==> src/rtl/hnf_sn_read_tracker_pkg.sv <==
// Shared CHI types and constants for the HN-F to SN ReadNoSnp tracker.
// Flit layouts are reduced to the fields this tracker touches.
package hnf_sn_read_tracker_pkg;

  localparam int NUM_ENTRIES = 4;
  localparam int RSP_CREDITS = 4;
  localparam int IDX_W       = $clog2(NUM_ENTRIES);

  typedef enum logic [2:0] {
    ST_IDLE,
    ST_WAIT_ISSUE,
    ST_WAIT_RSP,
    ST_WAIT_PCRD,
    ST_REISSUE
  } entry_state_e;

  localparam logic [4:0] RSP_RETRYACK    = 5'h03;
  localparam logic [4:0] RSP_PCRDGRANT   = 5'h07;
  localparam logic [4:0] RSP_READRECEIPT = 5'h08;
  localparam logic [5:0] REQ_READNOSNP   = 6'h04;

  typedef struct packed {
    logic [6:0]  TgtID;
    logic [6:0]  SrcID;
    logic [7:0]  TxnID;
    logic [6:0]  ReturnNID;
    logic [5:0]  Opcode;
    logic [47:0] Addr;
    logic        AllowRetry;
    logic [3:0]  PCrdType;
  } reqflit_t;

  typedef struct packed {
    logic [6:0] TgtID;
    logic [6:0] SrcID;
    logic [7:0] TxnID;
    logic [4:0] Opcode;
    logic [3:0] PCrdType;
  } rspflit_t;

endpackage

==> src/rtl/hnf_lcrd_counter.sv <==
// Saturating up/down link-credit counter.
// Simultaneous return and spend leave the count unchanged.
module hnf_lcrd_counter #(
  parameter int W = 4
) (
  input  logic         clock,
  input  logic         reset,
  input  logic         inc_i,
  input  logic         dec_i,
  output logic [W-1:0] cnt_o
);

  logic [W-1:0] cnt_q, cnt_d;

  always_comb begin
    cnt_d = cnt_q;
    if (inc_i && !dec_i && cnt_q != '1)
      cnt_d = cnt_q + 1'b1;
    else if (dec_i && !inc_i && cnt_q != '0)
      cnt_d = cnt_q - 1'b1;
  end

  always_ff @(posedge clock or negedge reset) begin
    if (!reset) cnt_q <= '0;
    else        cnt_q <= cnt_d;
  end

  assign cnt_o = cnt_q;

endmodule

==> src/rtl/hnf_sn_read_tracker.sv <==
// Tracks ReadNoSnp requests from SLC to SN with link credits,
// retry / protocol-credit handling and RXRSP credit return.
module hnf_sn_read_tracker
  import hnf_sn_read_tracker_pkg::*;
(
  input  logic     clock,
  input  logic     reset,
  input  reqflit_t read_no_snp,
  input  logic     read_no_snp_v,
  output logic     read_no_snp_ready,
  output reqflit_t txreq_flit,
  output logic     txreq_flitv,
  input  logic     txreq_lcrdv,
  input  rspflit_t rxrsp_flit,
  input  logic     rxrsp_flitv,
  output logic     rxrsp_lcrdv,
  output logic     busy,
  output logic     err_unexp_rsp
);

  typedef logic [IDX_W-1:0] idx_t;
  localparam logic [2:0] PG_MAX = 3'd4;

  entry_state_e st_q [NUM_ENTRIES];
  entry_state_e st_d [NUM_ENTRIES];
  reqflit_t     fl_q [NUM_ENTRIES];
  reqflit_t     fl_d [NUM_ENTRIES];
  logic [3:0]   pt_q [NUM_ENTRIES];
  logic [3:0]   pt_d [NUM_ENTRIES];

  logic [2:0] pg_q, pg_d;
  logic [2:0] ini_q, ini_d;
  logic [2:0] ret_q, ret_d;
  reqflit_t   tx_q, tx_d;
  logic       txv_q, lv_q, lv_d, err_q, err_d, en_q;

  logic alloc_ok, send_ok, pw_ok, gr_ok, any_busy;
  idx_t alloc_idx, send_idx, pw_idx, gr_idx, rsp_idx;
  logic do_alloc, do_send, do_cons;
  logic hit, is_rr, is_ra, is_pg;
  logic [3:0] cred_cnt;
  logic unused_rsp;

  hnf_lcrd_counter #(.W(4)) u_txreq_crd (
    .clock (clock),
    .reset (reset),
    .inc_i (txreq_lcrdv),
    .dec_i (do_send),
    .cnt_o (cred_cnt)
  );

  assign unused_rsp = ^{rxrsp_flit.TgtID, rxrsp_flit.SrcID};

  // Descending scans so the lowest index wins.
  always_comb begin
    alloc_ok  = 1'b0;
    alloc_idx = '0;
    send_ok   = 1'b0;
    send_idx  = '0;
    pw_ok     = 1'b0;
    pw_idx    = '0;
    any_busy  = 1'b0;
    for (int i = NUM_ENTRIES - 1; i >= 0; i--) begin
      if (st_q[i] == ST_IDLE) begin
        alloc_ok  = 1'b1;
        alloc_idx = idx_t'(i);
      end else begin
        any_busy = 1'b1;
      end
      if (st_q[i] == ST_WAIT_ISSUE || st_q[i] == ST_REISSUE) begin
        send_ok  = 1'b1;
        send_idx = idx_t'(i);
      end
      if (st_q[i] == ST_WAIT_PCRD) begin
        pw_ok  = 1'b1;
        pw_idx = idx_t'(i);
      end
    end
  end

  assign read_no_snp_ready = en_q && alloc_ok;
  assign busy              = any_busy;
  assign do_alloc          = read_no_snp_v && read_no_snp_ready;
  assign do_send           = send_ok && (cred_cnt != 4'd0);
  assign do_cons           = pw_ok && (pg_q != 3'd0);

  assign rsp_idx = rxrsp_flit.TxnID[IDX_W-1:0];
  assign hit     = (rxrsp_flit.TxnID < 8'(NUM_ENTRIES))
                && (st_q[rsp_idx] == ST_WAIT_RSP);
  assign is_rr   = rxrsp_flitv && (rxrsp_flit.Opcode == RSP_READRECEIPT);
  assign is_ra   = rxrsp_flitv && (rxrsp_flit.Opcode == RSP_RETRYACK);
  assign is_pg   = rxrsp_flitv && (rxrsp_flit.Opcode == RSP_PCRDGRANT);
  assign err_d   = rxrsp_flitv && !is_pg && !((is_rr || is_ra) && hit);

  // A grant skips the entry already taking a banked grant this cycle.
  always_comb begin
    gr_ok  = 1'b0;
    gr_idx = '0;
    for (int i = NUM_ENTRIES - 1; i >= 0; i--) begin
      if (st_q[i] == ST_WAIT_PCRD && pt_q[i] == rxrsp_flit.PCrdType
          && !(do_cons && pw_idx == idx_t'(i))) begin
        gr_ok  = 1'b1;
        gr_idx = idx_t'(i);
      end
    end
  end

  always_comb begin
    st_d = st_q;
    fl_d = fl_q;
    pt_d = pt_q;
    pg_d = pg_q;
    if (do_alloc) begin
      st_d[alloc_idx]            = ST_WAIT_ISSUE;
      fl_d[alloc_idx]            = read_no_snp;
      fl_d[alloc_idx].TxnID      = 8'(alloc_idx);
      fl_d[alloc_idx].AllowRetry = 1'b1;
      fl_d[alloc_idx].PCrdType   = '0;
    end
    if (do_send)
      st_d[send_idx] = ST_WAIT_RSP;
    if (is_rr && hit)
      st_d[rsp_idx] = ST_IDLE;
    if (is_ra && hit) begin
      st_d[rsp_idx] = ST_WAIT_PCRD;
      pt_d[rsp_idx] = rxrsp_flit.PCrdType;
    end
    if (do_cons) begin
      st_d[pw_idx]            = ST_REISSUE;
      fl_d[pw_idx].AllowRetry = 1'b0;
      fl_d[pw_idx].PCrdType   = pt_q[pw_idx];
      pg_d                    = pg_q - 3'd1;
    end
    if (is_pg) begin
      if (gr_ok) begin
        st_d[gr_idx]            = ST_REISSUE;
        fl_d[gr_idx].AllowRetry = 1'b0;
        fl_d[gr_idx].PCrdType   = rxrsp_flit.PCrdType;
      end else if (pg_d != PG_MAX) begin
        pg_d = pg_d + 3'd1;
      end
    end
  end

  always_comb begin
    tx_d = tx_q;
    if (do_send) tx_d = fl_q[send_idx];
  end

  // Initial credit burst first; owed returns bank in ret_q meanwhile.
  always_comb begin
    ini_d = ini_q;
    ret_d = ret_q;
    lv_d  = 1'b0;
    if (ini_q != 3'(RSP_CREDITS)) begin
      lv_d  = 1'b1;
      ini_d = ini_q + 3'd1;
      if (rxrsp_flitv && ret_q != 3'd7) ret_d = ret_q + 3'd1;
    end else begin
      lv_d = rxrsp_flitv || (ret_q != 3'd0);
      if (!rxrsp_flitv && lv_d) ret_d = ret_q - 3'd1;
    end
  end

  always_ff @(posedge clock or negedge reset) begin
    if (!reset) begin
      for (int i = 0; i < NUM_ENTRIES; i++) begin
        st_q[i] <= ST_IDLE;
        fl_q[i] <= '0;
        pt_q[i] <= '0;
      end
      pg_q  <= '0;
      ini_q <= '0;
      ret_q <= '0;
      tx_q  <= '0;
      txv_q <= 1'b0;
      lv_q  <= 1'b0;
      err_q <= 1'b0;
      en_q  <= 1'b0;
    end else begin
      st_q  <= st_d;
      fl_q  <= fl_d;
      pt_q  <= pt_d;
      pg_q  <= pg_d;
      ini_q <= ini_d;
      ret_q <= ret_d;
      tx_q  <= tx_d;
      txv_q <= do_send;
      lv_q  <= lv_d;
      err_q <= err_d;
      en_q  <= 1'b1;
    end
  end

  assign txreq_flit    = tx_q;
  assign txreq_flitv   = txv_q;
  assign rxrsp_lcrdv   = lv_q;
  assign err_unexp_rsp = err_q;

endmodule

==> config.mk <==
export PLATFORM = ihp-sg13g2
export DESIGN_NAME = hnf_sn_read_tracker
export DESIGN_NICKNAME = d
export VERILOG_FILES = /design/src/rtl/hnf_sn_read_tracker_pkg.sv /design/src/rtl/hnf_lcrd_counter.sv /design/src/rtl/hnf_sn_read_tracker.sv
export SDC_FILE = /design/constraint.sdc
export NUM_CORES = 1
export LEC_CHECK = 0
export ABC_AREA = 1
export ABC_CLOCK_PERIOD_IN_PS = 2000
export CAP_MARGIN = 20
export CORE_MARGIN = 20
export CORE_UTILIZATION = 45
export DETAILED_ROUTE_END_ITERATION = 10
export DONT_BUFFER_PORTS = 1
export HOLD_SLACK_MARGIN = 0.06
export PLACE_DENSITY = 0.62
export RECOVER_POWER = 100
export SETUP_SLACK_MARGIN = 0.3
export SLEW_MARGIN = 30
export SYNTH_ARGS = -nofsm -noshare
export SYNTH_HDL_FRONTEND = slang
export SYNTH_SLANG_ARGS = --single-unit
==> constraint.sdc <==
create_clock -name clock -period 2 [get_ports clock]
set_clock_uncertainty 0.2 [all_clocks]
set_input_delay 0.2 -clock clock [delete_from_list [all_inputs] [get_ports clock]]
set_output_delay 0.2 -clock clock [all_outputs]
set_load 0.01 [all_outputs]
==> results.json, run 1 <==
{
  "finalNetCount": 2461,
  "metal2Wirelength_um": 38000,
  "leakage_nw": 2570,
  "vias": 15600,
  "cts_tree": "done",
  "tap_cells": 0,
  "multiInputGateArea_sq_um": 11900,
  "die_w_um": 323,
  "clk_pin_slew_ps": 20,
  "path_delay_family": "buffers and inverters",
  "placed_cells": 2125,
  "fillers": 4183,
  "cp_data_arrival_time_ps": 1790,
  "grt_pass1_vias": 16100,
  "slew_violations": 0,
  "hold_viol_final": 5,
  "drt_iter0_drc": 726,
  "insertion_delay_ps": 310,
  "worstMarginPinSlew_ps": 1280,
  "path_common_cell": "buf_1",
  "htreeDepth": 4,
  "p_sw_frac": 0.232,
  "end_kind": "flop",
  "top_layer_used": "Metal4",
  "slowest_stage": "buf_1",
  "layout_setup_ws_ps": 211,
  "finalNonFillerCells": 2343,
  "root_buffer": "buf_16",
  "via_per_inst": 6.64,
  "port_buffers": 0,
  "gp_congestion": 0.500,
  "yosysWarnings": 1,
  "grt_max_degree": 454,
  "reg2regPathDepth": 10,
  "yosysTopAreaCell": "dfrbpq_1",
  "synth_cell_types": 35,
  "synth_area_sq_um": 36100,
  "seq_area_frac_synth": 0.614,
  "critPathBufInv": 3,
  "grt.overflow.total": 0,
  "syn_nets": 2150,
  "hp-class": "input port to asynchronous set/reset pin",
  "ys_ff_latch": 453,
  "drt-total-wl_um": 72700,
  "cp_cell_sequence": "nor2_1 -> nor3_2 -> nor2_2 -> nand2_1 -> nand2_2 -> buf_1 -> buf_2 -> buf_1 -> a21oi_1 -> a21o_1",
  "max_freq_mhz": 559,
  "worstPathRequired_ps": 2000,
  "clock_sinks": 453,
  "outcome": "complete, but fails checks",
  "combPwrFrac": 0.199,
  "internal-power_mw": 25.0,
  "start_kind": "flop",
  "switchingPower_mw": 7.56,
  "reg2reg_to": "txreq_flit[74]",
  "maxCapViolations": 0,
  "grt_pass1_wl_um": 111000,
  "n_antenna_cell": 0,
  "drive_above_1_share": 0.114,
  "clock_power_share": 0.269,
  "placementRows": 74,
  "dieHeight_um": 323,
  "synthCells": 2026,
  "relSlewSlack": 0.488,
  "die_area_sq_um": 105000,
  "hold_ws_ps": -111,
  "violations": "hold timing, fanout limit",
  "area_growth_pct": 19.3,
  "drv_fanout": 1,
  "rsz0062_at_grt": "yes",
  "seqPwrFrac": 0.532,
  "route.metal3.wl_um": 33100,
  "max_stage_delay_ps": 220,
  "max-clock-path-buffers": 3,
  "irDropWorstVdd_mv": 18.5,
  "min_period_over_period": 0.895,
  "route.metal4.wl_um": 1600,
  "cts-buffers-inserted": 74,
  "place_ws_ps": 83.1,
  "finalSetupTns_ps": 0,
  "seqCellArea_sq_um": 22200,
  "drtAntennaViolNets": 0,
  "finalCriticalPeriod_ps": 1790,
  "worstSetupStartpoint": "st_q[8]",
  "powerDensity_nw_per_um2": 757,
  "netlist.area_leader.share": 0.614,
  "antenna_found_initial": 0,
  "setup.worst_path.class": "flop to flop",
  "drt_pre_antenna_iters": 5,
  "io_pins": 217,
  "initial_utilization": 0.457,
  "crit_fanout": 8,
  "avgSynthCellArea_sq_um": 17.8,
  "hpwl_um": 49800,
  "synth_area_leaders": "dfrbpq_1, o21ai_1, nand2_1",
  "ff2ff_setup_slack_ps": 210,
  "grt.total_usage": 0.0885,
  "post-route-drc-count": 0,
  "synth_top_flop_cell": "dfrbpq_1",
  "setup_viol": 0,
  "coreArea_sq_um": 79100,
  "wire_per_inst_um": 31.0,
  "regToRegStartpoint": "st_q[8]"
}
Yosys cell counts, types with 22 or more instances:
| master | count |
|---|---|
| o21ai_1 | 351 |
| a21o_1 | 84 |
| inv_1 | 146 |
| nand2_1 | 391 |
| dfrbpq_1 | 453 |
| buf_4 | 22 |
| buf_2 | 63 |
| a21oi_1 | 101 |
| a22oi_1 | 171 |
| buf_1 | 54 |
| nor2_1 | 40 |
how the worst max path moves through the flow:
stage / to / slack [ps] / depth (start not counted)
finish: txreq_flit[74] / 210 / 10
global route: fl_q[176] / 110 / 14
CTS: txreq_flit[10] / 290 / 12
detailed placement: txreq_flit[10] / 80 / 11
global placement: txreq_flit[10] / 80 / 13
floorplan: st_q[0] / 430 / 15
area by class of cell:
cell class / instances / share of cell area
Tie cell: 1 / 0.000168
Multi-Input combinational cell: 1278 / 0.275
Inverter: 154 / 0.0207
Clock buffer: 82 / 0.0858
Sequential cell: 453 / 0.516
Timing Repair Buffer: 375 / 0.103
worst reg2reg max path, stage by stage, from the launching register on:
cell      delay, ps
dfrbpq_2        200
nor2_1          180
nor3_2          100
nor2_2           80
nand2_1          70
nand2_2          80
buf_1           220
buf_2           200
buf_1           160
a21oi_1          70
a21o_1          110
power by group through the flow:
stage	registers (mW)	logic [mW]	clock network, mW
after CTS	17.4	6.00	8.80
after global placement	17.4	5.57	0
after detailed placement	17.5	5.67	0
after global routing	17.6	7.28	9.14
after floorplan	17.1	3.88	0
final	17.3	6.50	8.76
layer usage:
layer,global-route usage,vias up
Metal5,0,-
Metal4,0,0
Metal3,0.147,243
Metal2,0.213,7428
Metal1,-,7897
kinds of logic after synthesis:
group / count (synthesis) / synth area share
AOI/OAI and AO/OA: 713 / 0.197
xor gates and xnor gates: 23 / 0.00924
buffers and inverters: 294 / 0.0601
DFF: 453 / 0.614
muxes: 3 / 0.00151
other: 1 / 0.000201
and+or+nand+nor: 539 / 0.118
placed cells by master (no fill, tap or decap), types with 24 or more instances in the layout:
master	Yosys	layout
buf_1	54	181
nand2_1	391	380
buf_8	1	24
buf_2	63	33
inv_1	146	136
o21ai_1	351	351
dlygate4sd3_1	0	92
a21oi_1	101	94
a22oi_1	171	171
buf_4	22	43
a21o_1	84	84
buf_16	0	84
dfrbpq_1	453	443
nor2_1	40	40
sequential cells by signal, summed over array words and instances (netlist names):
register / cells
txreq_flit: 85
rxrsp_lcrdv: 1
ini_q: 3
err_unexp_rsp: 1
u_txreq_crd.cnt_o: 4
txreq_flitv: 1
st_q: 12
pg_q: 3
fl_q: 323
ret_q: 3
en_q: 1
pt_q: 16
metrics by stage:
step	util	total power, mW	area (sq um)
6_report	0.545	32.6	43100
2_1_floorplan	-	20.9	36100
3_5_place_dp	0.467	23.1	36900
5_1_grt	0.545	34.0	43100
3_3_place_gp	0.467	23.0	36900
4_1_cts	0.536	32.2	42400
what timing repair did:
action / 4_1_cts / 5_1_grt
hold endpoints to repair: 351 / 0
setup endpoints to repair: 217 / 336
cloned: 0 / 0
gates resized for setup: 61 / 147
pin swaps: 15 / 41
hold buffers: 92 / 0
setup buffers: 8 / 36
No activity file was read; power rests on OpenSTA's default activity.
==> inputs of run 2 (changes only) <==
--- a/config.mk
+++ b/config.mk
@@ -8,7 +8,6 @@
 export ABC_AREA = 1
 export ABC_CLOCK_PERIOD_IN_PS = 2000
 export CAP_MARGIN = 20
-export CORE_MARGIN = 20
 export CORE_UTILIZATION = 45
 export DETAILED_ROUTE_END_ITERATION = 10
 export DONT_BUFFER_PORTS = 1
@@ -19,4 +18,5 @@
 export SLEW_MARGIN = 30
 export SYNTH_ARGS = -nofsm -noshare
 export SYNTH_HDL_FRONTEND = slang
+export SYNTH_HIERARCHICAL = 1
 export SYNTH_SLANG_ARGS = --single-unit
==> constraint.sdc (replaced) <==
create_clock -name clock -period 2 [get_ports clock]
set_clock_uncertainty 0.2 [all_clocks]
set_input_delay 0.2 -clock clock [delete_from_list [all_inputs] [get_ports clock]]
set_output_delay 0.2 -clock clock [all_outputs]
set_load 0.005 [all_outputs]
==> run 2 against run 1 <==
  * The run ends with capacitance limit, fanout limit unresolved
  * Power is 13% higher
  * Combinational power is 34% higher
  * Non-clock buffer count down 12
  * Critical path type unchanged
  * First-iteration DRC count is 6.3% higher
  * Largest cell class unchanged
==> results.json, run 2 <==
{
  "synth_area_leaders": "dfrbpq_1, nand2_1, o21ai_1",
  "switchingPower_mw": 9.16,
  "maxCapViolations": 1,
  "post-route-drc-count": 0,
  "vias": 16100,
  "slowest_stage": "nor2b_1",
  "die_w_um": 329,
  "path_delay_family": "simple AND/OR/NAND/NOR gates",
  "drt_iter0_drc": 772,
  "placementRows": 77,
  "synthXorXnorAreaFrac": 0.00859,
  "drv_fanout": 3,
  "wire_per_inst_um": 28.7,
  "layout_commonest_cell": "nand2_1",
  "synth_top_flop_cell": "dfrbpq_1",
  "coreArea_sq_um": 85400,
  "cts_tree": "done",
  "drive_above_1_share": 0.107,
  "muxShareOfSynthArea": 0.0411,
  "rsz0062_at_grt": "yes",
  "seqPwrFrac": 0.528,
  "synth_area_sq_um": 38900,
  "fillers": 4673,
  "grt_pass1_wl_um": 114000,
  "end_kind": "flop",
  "combPwrFrac": 0.236,
  "yosys.area_share.simple": 0.204,
  "regMostFlops": "fl_q",
  "ys_ff_latch": 452,
  "synth_cell_types": 33,
  "final_cell_mix": "nand2_1, dfrbpq_1, o21ai_1",
  "n_antenna_cell": 0,
  "leakage_nw": 2850,
  "synth_comb_area_leader": "simple AND/OR/NAND/NOR gates",
  "power.total_mw": 36.9,
  "initial_utilization": 0.455,
  "irDropWorstVdd_mv": 12.7,
  "root_buffer": "buf_16",
  "grt_pass1_vias": 16800,
  "min_period_over_period": 0.939,
  "synth.most_common_cell": "nand2_1",
  "tap_cells": 0,
  "crit_fanout": 8,
  "worstMarginPinSlew_ps": 1560,
  "drtAntennaViolNets": 0,
  "via_per_inst": 6.21,
  "grt.overflow.total": 0,
  "violations": "capacitance limit, fanout limit",
  "critPathBufInv": 3,
  "synth-compound-area-share": 0.0907,
  "netlist.area_leader.share": 0.570,
  "antenna_found_initial": 0,
  "hp-class": "flop to flop",
  "p_sw_frac": 0.248,
  "outcome": "complete, but fails checks",
  "seq_area_frac_synth": 0.570,
  "clock_sinks": 452,
  "finalCriticalPeriod_ps": 1880,
  "hpwl_um": 50800,
  "fin_util": 0.524,
  "yosysWarnings": 4,
  "avgSynthCellArea_sq_um": 16.9,
  "powerDensity_nw_per_um2": 824,
  "relSlewSlack": 0.377,
  "grt_max_degree": 453,
  "syn_nets": 2422,
  "start_kind": "flop",
  "internal-power_mw": 27.7,
  "finalNetCount": 2706,
  "largest_reg_flops": 323,
  "synth_common_cells": "nand2_1, dfrbpq_1, o21ai_1, inv_1, nor2_1",
  "cp_cell_sequence": "nor2_2 -> nand2_2 -> nand2_2 -> nor3_1 -> nor2b_1 -> nand3_1 -> buf_1 -> buf_1 -> buf_2 -> mux2_1",
  "finalSetupTns_ps": 0,
  "cp_data_arrival_time_ps": 1890,
  "drt_pre_antenna_iters": 5,
  "clock_power_share": 0.237,
  "hold_viol_final": 0,
  "gp_congestion": 0.488,
  "clk_pin_slew_ps": 20,
  "drt-total-wl_um": 74200,
  "max-clock-path-buffers": 3,
  "max_stage_delay_ps": 240,
  "yosysTopAreaCell": "dfrbpq_1",
  "setup_viol": 0,
  "max_freq_mhz": 533,
  "io_pins": 217,
  "grt.total_usage": 0.0879,
  "setup.worst_path.class": "flop to flop",
  "die_area_sq_um": 108000,
  "port_buffers": 0,
  "area_growth_pct": 15.2,
  "worstPathRequired_ps": 2010,
  "synthCells": 2298,
  "slew_violations": 0,
  "htreeDepth": 4,
  "insertion_delay_ps": 320,
  "dieHeight_um": 329,
  "cts-buffers-inserted": 74
}
==> run 2: cell count changes after synthesis, sizes merged, moves of 9 or more <==
cell | before | now
a21o | 84 | 2
a22oi | 171 | 17
buf | 140 | 155
inv | 154 | 206
mux2 | 3 | 88
nand2 | 398 | 561
nand3 | 19 | 112
nor2 | 58 | 135
nor2b | 22 | 84
nor3 | 13 | 66
nor4 | 3 | 12
o21ai | 351 | 255
==> run 2: power by group through the flow <==
stage | clock network, mW | registers, mW | logic (mW)
after floorplan | 0 | 19.0 | 6.14
after CTS | 8.80 | 19.5 | 8.47
after global routing | 9.14 | 19.8 | 9.84
after detailed placement | 0 | 19.6 | 8.09
final | 8.73 | 19.5 | 8.70
after global placement | 0 | 19.5 | 7.88
==> run 2: final cells by class <==
| type | count | area (sq um) | share of cell area |
|---|---|---|---|
| tie | 1 | 7.26 | 0.000162 |
| sequential | 452 | 22200 | 0.495 |
| timing repair buffer | 363 | 4180 | 0.0933 |
| multi-input combinational | 1484 | 13600 | 0.303 |
| clock buffer | 81 | 3670 | 0.0821 |
| inverter | 206 | 1150 | 0.0258 |
| clock inverter | 1 | 10.9 | 0.000243 |
==> run 2: per-layer routing <==
layer / track usage / part of all wire / vias up / routed length [um]
Metal1: - / - / 8350 / -
Metal2: 0.213 / 0.53 / 7506 / 39600
Metal3: 0.144 / 0.45 / 209 / 33100
Metal4: 0.00165 / 0.019 / 0 / 1430
Metal5: 0 / 0 / - / 0
==> run 2: cells by family (layout without fill, tap and decap cells) <==
logic type                Yosys count  in the layout
xor gates and xnor gates           23             23
buffers and inverters             361            651
muxes                              88             88
DFF                               452            452
AOI/OAI and AO/OA                 383            383
and+or+nand+nor                   990            990
other                               1              1
==> run 2: worst paths after layout <==
check,slack (ps),depth (start not counted),endpoint,from
worst max-delay path,120,10,fl_q[223],st_q[6]
worst min-delay path,70,1,ini_q[0],ini_q[0]
worst max register to register,120,10,fl_q[223],st_q[6]
worst min register to register,70,1,ini_q[0],ini_q[0]
max in group asynchronous,280,1,fl_q[222],reset
min in group asynchronous,210,1,txreq_flit[60],reset
==> run 2: stage by stage <==
stage               setup slack, ps  hold slack (ps)  instances  instance area (sq um)
floorplan                       302             39.8       2298                  38900
global placement                131             49.0       2367                  38800
detailed placement             92.2             57.8       2368                  38800
CTS                             276             62.5       2552                  44200
global route                   78.2             93.1       2588                  44700
finish                          123             67.7       2588                  44700
==> run 2: timing repair <==
item                                    in CTS  in global routing
pin swaps                                    4                 30
setup buffers                                9                 31
hold buffers                                93                  1
resized for setup                           48                 80
endpoints found under the setup margin     341                653
endpoints found under the hold margin      351                  3
cloned                                       0                  1
